**config.mk**
```make
export PLATFORM = ihp-sg13g2
export DESIGN_NAME = conv_controller
export DESIGN_NICKNAME = d
export VERILOG_FILES = /design/src/rtl/conv_controller.sv
export SDC_FILE = /design/constraint.sdc
export NUM_CORES = 1
export LEC_CHECK = 0
export BUFFER_PORTS_ARGS = -buffer_cell sg13g2_buf_1
export CAP_MARGIN = 20
export CORE_MARGIN = 22
export CORE_UTILIZATION = 50
export DETAILED_ROUTE_END_ITERATION = 10
export PLACE_DENSITY_LB_ADDON = 0.2
export SETUP_SLACK_MARGIN = 0.4
export SLEW_MARGIN = 20
export SYNTH_ARGS = -nofsm -noshare
export SYNTH_HDL_FRONTEND = slang
export SYNTH_SLANG_ARGS = --single-unit
```
**constraint.sdc**
```tcl
create_clock -name clk -period 1.4 [get_ports clk]
set_input_delay 0.14 -clock clk [delete_from_list [all_inputs] [get_ports clk]]
set_output_delay 0.14 -clock clk [all_outputs]
set_load 0.03 [all_outputs]
```
**src/rtl/conv_controller.sv**
```systemverilog
// Control FSM for the 3x3 binary-convolution datapath: sequences weight/input loading,
// row priming, then per output row a column scan, pipeline drain and a single row write.
module conv_controller #(
   parameter int FILL_ROWS = 2,
   parameter int DRAIN_CYC = 3
) (
   input  logic       clk,
   input  logic       reset_b,
   input  logic       dut_run,
   input  logic       dut_busy,
   input  logic       last_col_next,
   input  logic       last_row_flag,
   output logic       dut_busy_toggle,
   output logic       rst_dut_wmem_read_address,
   output logic       str_weights_dims,
   output logic       str_weights_data,
   output logic       str_input_nrows,
   output logic       str_input_ncols,
   output logic       incr_raddr_enable,
   output logic       pln_input_row_enable,
   output logic       incr_row_enable,
   output logic       rst_row_counter,
   output logic       incr_col_enable,
   output logic       rst_col_counter,
   output logic       update_d_in,
   output logic       toggle_conv_go_flag,
   output logic       str_temp_to_write,
   output logic       rst_output_row_temp,
   output logic       incr_output_addr,
   output logic [3:0] dbg_state
);

   typedef enum logic [3:0] {
      S_IDLE  = 4'd0,
      S_START = 4'd1,
      S_WDIM  = 4'd2,
      S_WDAT  = 4'd3,
      S_FILL  = 4'd4,
      S_ROW   = 4'd5,
      S_SCAN  = 4'd6,
      S_DRAIN = 4'd7,
      S_WRITE = 4'd8,
      S_CLR   = 4'd9,
      S_DONE  = 4'd10
   } state_t;

   localparam logic [7:0] FILL_LAST  = 8'(FILL_ROWS - 1);
   localparam logic [7:0] DRAIN_LAST = 8'(DRAIN_CYC - 1);

   state_t     state;
   state_t     state_next;
   logic [7:0] fill_cnt;
   logic [7:0] drain_cnt;

   always_ff @(posedge clk or negedge reset_b) begin
      if (!reset_b) begin
         state <= S_IDLE;
      end else begin
         state <= state_next;
      end
   end

   // Counters run only while their state is active and sit at zero otherwise,
   // so each FILL/DRAIN visit starts counting from zero.
   always_ff @(posedge clk or negedge reset_b) begin
      if (!reset_b) begin
         fill_cnt  <= '0;
         drain_cnt <= '0;
      end else begin
         fill_cnt  <= (state == S_FILL)  ? fill_cnt + 8'd1  : '0;
         drain_cnt <= (state == S_DRAIN) ? drain_cnt + 8'd1 : '0;
      end
   end

   always_comb begin
      state_next = state;
      case (state)
         S_IDLE:  if (dut_run && !dut_busy) state_next = S_START;
         S_START: state_next = S_WDIM;
         S_WDIM:  state_next = S_WDAT;
         S_WDAT:  state_next = S_FILL;
         S_FILL:  if (fill_cnt == FILL_LAST) state_next = S_ROW;
         S_ROW:   state_next = S_SCAN;
         S_SCAN:  if (last_col_next) state_next = S_DRAIN;
         S_DRAIN: if (drain_cnt == DRAIN_LAST) state_next = S_WRITE;
         S_WRITE: state_next = last_row_flag ? S_DONE : S_CLR;
         S_CLR:   state_next = S_ROW;
         S_DONE:  state_next = S_IDLE;
         default: state_next = S_IDLE;
      endcase
   end

   always_comb begin
      dut_busy_toggle           = 1'b0;
      rst_dut_wmem_read_address = 1'b0;
      str_weights_dims          = 1'b0;
      str_weights_data          = 1'b0;
      str_input_nrows           = 1'b0;
      str_input_ncols           = 1'b0;
      incr_raddr_enable         = 1'b0;
      pln_input_row_enable      = 1'b0;
      incr_row_enable           = 1'b0;
      rst_row_counter           = 1'b0;
      incr_col_enable           = 1'b0;
      rst_col_counter           = 1'b0;
      update_d_in               = 1'b0;
      toggle_conv_go_flag       = 1'b0;
      str_temp_to_write         = 1'b0;
      rst_output_row_temp       = 1'b0;
      incr_output_addr          = 1'b0;
      case (state)
         S_START: begin
            dut_busy_toggle     = 1'b1;
            rst_row_counter     = 1'b1;
            rst_col_counter     = 1'b1;
            rst_output_row_temp = 1'b1;
            incr_raddr_enable   = 1'b1;
         end
         S_WDIM: begin
            str_weights_dims  = 1'b1;
            str_input_nrows   = 1'b1;
            incr_raddr_enable = 1'b1;
         end
         S_WDAT: begin
            rst_dut_wmem_read_address = 1'b1;
            str_weights_data          = 1'b1;
            str_input_ncols           = 1'b1;
            incr_raddr_enable         = 1'b1;
         end
         S_FILL: begin
            rst_dut_wmem_read_address = 1'b1;
            pln_input_row_enable      = 1'b1;
            incr_row_enable           = 1'b1;
            incr_raddr_enable         = 1'b1;
         end
         S_ROW: begin
            rst_dut_wmem_read_address = 1'b1;
            pln_input_row_enable      = 1'b1;
            incr_row_enable           = 1'b1;
            incr_raddr_enable         = 1'b1;
            toggle_conv_go_flag       = 1'b1;
         end
         S_SCAN: begin
            rst_dut_wmem_read_address = 1'b1;
            update_d_in               = 1'b1;
            incr_col_enable           = 1'b1;
         end
         S_DRAIN: begin
            rst_dut_wmem_read_address = 1'b1;
         end
         S_WRITE: begin
            rst_dut_wmem_read_address = 1'b1;
            str_temp_to_write         = 1'b1;
            incr_output_addr          = 1'b1;
            rst_col_counter           = 1'b1;
            toggle_conv_go_flag       = 1'b1;
         end
         // The accumulator is cleared only after WRITE has copied it out.
         S_CLR: begin
            rst_dut_wmem_read_address = 1'b1;
            rst_output_row_temp       = 1'b1;
         end
         S_DONE: begin
            rst_dut_wmem_read_address = 1'b1;
            dut_busy_toggle           = 1'b1;
         end
         default: ;
      endcase
   end

   assign dbg_state = state;

endmodule

```
==> impl_metrics.prom <==
# TYPE chip_impl_metric gauge
chip_impl_metric{name="detailedRoute.firstPassIterationCount",unit=""} 4
chip_impl_metric{name="clock_tree.htree_level_count",unit=""} 2
chip_impl_metric{name="fanout_violations",unit=""} 0
chip_impl_info{name="hold_path_class",value="in2reg"} 1
chip_impl_metric{name="post-synth-top-area-fraction",unit=""} 0.468
chip_impl_metric{name="grt_usage",unit=""} 0.0552
chip_impl_metric{name="antenna_found_initial",unit=""} 0
chip_impl_info{name="gr-max-usage-layer",value="Metal2"} 1
chip_impl_metric{name="total_power_consumption_of_the_routed_design",unit="mW"} 2.80
chip_impl_metric{name="synth_xor_area_frac",unit=""} 0.111
chip_impl_metric{name="postRouteAntennaNets",unit=""} 0
chip_impl_metric{name="rows",unit=""} 16
chip_impl_metric{name="number_of_top_level_pins",unit=""} 27
chip_impl_info{name="type_of_destination_of_the_critical_path",value="output pin"} 1
chip_impl_metric{name="setup_total_negative_slack",unit="ns"} 0
chip_impl_metric{name="fin_crit_sh",unit=""} 0.792
chip_impl_info{name="r2r-end",value="fill_cnt[4]"} 1
chip_impl_info{name="post_synth_main_area_contributors",value="dfrbpq_1 (47%), nor2_1 (10%), xor2_1 (7.6%), xnor2_1 (3.5%), nand4_1 (3.1%)"} 1
chip_impl_metric{name="p_leak",unit="nW"} 91.8
chip_impl_metric{name="yosys_warnings",unit=""} 1
chip_impl_metric{name="final_routed_wire_length_divided_by_cell_count",unit="um"} 27.0
chip_impl_info{name="criticalPathCategory",value="reg2out"} 1
chip_impl_metric{name="ys_ff_latch",unit=""} 20
chip_impl_metric{name="share_of_synthesized_area_spent_on_multiplexers",unit=""} 0.00866
chip_impl_metric{name="area_growth_syn_to_layout",unit="%"} 37.6
chip_impl_metric{name="power_density",unit="nW/um^2"} 971
chip_impl_info{name="tritoncts_clock_tree",value="done"} 1
chip_impl_metric{name="critical_path_arrival",unit="ns"} 0.97
chip_impl_metric{name="timing_hold_violations_final",unit=""} 0
chip_impl_info{name="worst_setup_path_endpoint",value="dut_busy_toggle"} 1
chip_impl_metric{name="die_x",unit="um"} 109
chip_impl_info{name="synth_largest_area_cell",value="dfrbpq_1"} 1
chip_impl_info{name="dominant_combinational_cell_family_by_area_after_synthesis",value="simple AND/OR/NAND/NOR gates"} 1
chip_impl_metric{name="power.ir.vdd_worst",unit="V"} 0.00671
chip_impl_metric{name="grt-ovfl-total",unit=""} 0
chip_impl_metric{name="vias_per_cell",unit=""} 6.13
chip_impl_info{name="clk_root_buffer_cell",value="buf_2"} 1
chip_impl_metric{name="post_synth.cell_area_avg",unit="sq um"} 15.8
chip_impl_metric{name="num-nets-final",unit=""} 195
chip_impl_metric{name="synth_seq_area_share",unit=""} 0.468
chip_impl_metric{name="grt_pass1_vias",unit=""} 1126
chip_impl_metric{name="clk_latency_worst_skew_pair",unit="ns"} 0.19
chip_impl_metric{name="clock_slew_seen_by_the_registers_of_the_worst_setup_and_hold_paths",unit="ns"} 0.06
chip_impl_metric{name="synth_cells",unit=""} 133
chip_impl_metric{name="fraction_of_metal3_tracks_used_by_global_routing",unit=""} 0.0758
chip_impl_metric{name="final-setup-viol-count",unit=""} 0
chip_impl_metric{name="layoutNonFillerInstCount",unit=""} 187
chip_impl_metric{name="timing.max_slew.rel_slack",unit=""} 0.910
chip_impl_metric{name="fin_crit",unit="ns"} 1.11
chip_impl_metric{name="cts-buffers-inserted",unit=""} 5
chip_impl_metric{name="die_h",unit="um"} 109
chip_impl_metric{name="worst_clock_skew",unit="ns"} 0.00424
chip_impl_metric{name="place.detailed.instances",unit=""} 160
chip_impl_metric{name="simple_gate_share_of_the_synthesized_area",unit=""} 0.308
chip_impl_metric{name="clkSinkCount",unit=""} 20
chip_impl_metric{name="path_max_fanout",unit=""} 5
chip_impl_info{name="crit_path_start_kind",value="flip-flop"} 1
chip_impl_metric{name="core_area",unit="sq um"} 3890
chip_impl_metric{name="die_area",unit="sq um"} 11800
chip_impl_metric{name="reg2reg_depth",unit=""} 6
chip_impl_info{name="status",value="completed"} 1
chip_impl_metric{name="ctsLongestPathBuffers",unit=""} 2
chip_impl_metric{name="num_antenna_cells",unit=""} 0
chip_impl_metric{name="max_cap_violations",unit=""} 0
chip_impl_metric{name="final_max_slew_viol_count",unit=""} 0
chip_impl_metric{name="ff2ff_setup_slack",unit="ns"} 0.35
chip_impl_info{name="synth_top_cells_by_count",value="nor2_1 (29), dfrbpq_1 (20), xor2_1 (11), nand2_1 (8), nand4_1 (6)"} 1
chip_impl_metric{name="global_route_wire_length_before_repair",unit="um"} 7310
chip_impl_metric{name="drc",unit=""} 0
chip_impl_metric{name="worstMarginPinSlew",unit="ns"} 0.225
chip_impl_metric{name="grt.metal2_usage",unit=""} 0.148
chip_impl_metric{name="routed_wirelength",unit="um"} 5050
chip_impl_info{name="timing.rr.start",value="dbg_state[3]"} 1
chip_impl_metric{name="required",unit="ns"} 1.26
chip_impl_metric{name="grtUsagemetal4",unit=""} 0.00719
chip_impl_info{name="dominantRegCellSynth",value="dfrbpq_1"} 1
chip_impl_metric{name="ratio_of_cells_with_drive_above_1_in_the_final_layout",unit=""} 0.358
chip_impl_metric{name="route.vias.total",unit=""} 1147
chip_impl_metric{name="drtIter0Drc",unit=""} 104
chip_impl_metric{name="mappedNetlistNets",unit=""} 139
chip_impl_metric{name="netlist_area",unit="sq um"} 2100
chip_impl_metric{name="fmax",unit="MHz"} 902
chip_impl_metric{name="place_hpwl",unit="um"} 2950
chip_impl_metric{name="synth_cell_types",unit=""} 29
chip_impl_info{name="yosysMostFrequentCell",value="nor2_1"} 1
chip_impl_metric{name="io_buffers",unit=""} 26
chip_impl_metric{name="synth_compound_gate_area_share",unit=""} 0.0485
chip_impl_metric{name="floorplan.initialDensity",unit=""} 0.539
chip_impl_info{name="cp-startpoint",value="dbg_state[3]"} 1
chip_impl_metric{name="gp_congestion",unit=""} 0.542
chip_impl_metric{name="nWellTaps",unit=""} 0
chip_impl_info{name="grt_setup_unrepaired",value="true"} 1
chip_impl_metric{name="grt_start_max_net_pins",unit=""} 9
worst min path at each step:
stage,start,slack (ns),depth (start not counted),to
global route,last_row_flag,0.21,3,dbg_state[1]
CTS,last_row_flag,0.17,3,dbg_state[1]
detailed placement,drain_cnt[0],0.31,1,drain_cnt[0]
global placement,fill_cnt[0],0.31,1,fill_cnt[0]
floorplan,reset_b,0.24,0,dbg_state[0]
finish,last_row_flag,0.18,3,dbg_state[1]
metrics by stage:
step	cell area (sq um)	hold WS [ns]	worst slack, ns	utilization
after detailed placement	2290	0.314	0.360	0.588
after global routing	2880	0.207	0.220	0.741
final	2880	0.183	0.292	0.741
after CTS	2720	0.173	0.314	0.698
after floorplan	2120	0.237	0.388	-
after global placement	2290	0.310	0.396	0.588
state kept, by name, summed over array words and instances (netlist names):
register   flops
drain_cnt      8
fill_cnt       8
dbg_state      4
power by group:
group          switching (mW)  internal [mW]
combinational           0.852          0.782
clock                   0.115         0.0711
sequential             0.0664          0.914
total                    1.03           1.77
routing by layer:
metal / wire length, um / vias up
Metal5: 0 / -
Metal3: 1960 / 37
Metal4: 265 / 0
Metal2: 2820 / 551
Metal1: - / 559
cells in the final DEF, fill, tap and decap left out, types with 3 or more instances in the layout:
cell / instances
nor2_1: 21
xor2_1: 11
buf_2: 17
nor2b_2: 3
nand4_1: 6
buf_8: 16
xnor2_1: 5
nand2_1: 7
buf_4: 7
nor2_2: 9
a21oi_1: 3
nand2b_2: 3
dfrbpq_2: 4
buf_1: 24
dfrbpq_1: 16
nand3_1: 4
nand2b_1: 3
cells by family after synthesis:
logic type,after synthesis
AOI/OAI and AO/OA,10
DFF,20
muxes,1
buffers and inverters,13
xor gates and xnor gates,16
and+or+nand+nor,73
area by class of cell:
class,instances,area (sq um)
inverters,3,18.1
multi-input cells,100,1070
flip-flops and latches,20,987
clock buffers,5,45.4
repair buffers,59,762
fillers,152,1010
what timing repair did:
action                     CTS  global route
gates resized for setup     51            29
pin swaps                    6             5
hold buffers                 0             0
setup endpoints to repair   29            29
setup buffers               19             3
critical path: stages, from the launching register on:
cell and delay [ns]:
dfrbpq_2 0.21, buf_8 0.08, buf_4 0.09, nand2_1 0.08, mux2_1 0.15, nor2_2 0.07
buf_8 0.09
No activity file was read; power rests on OpenSTA's default activity.
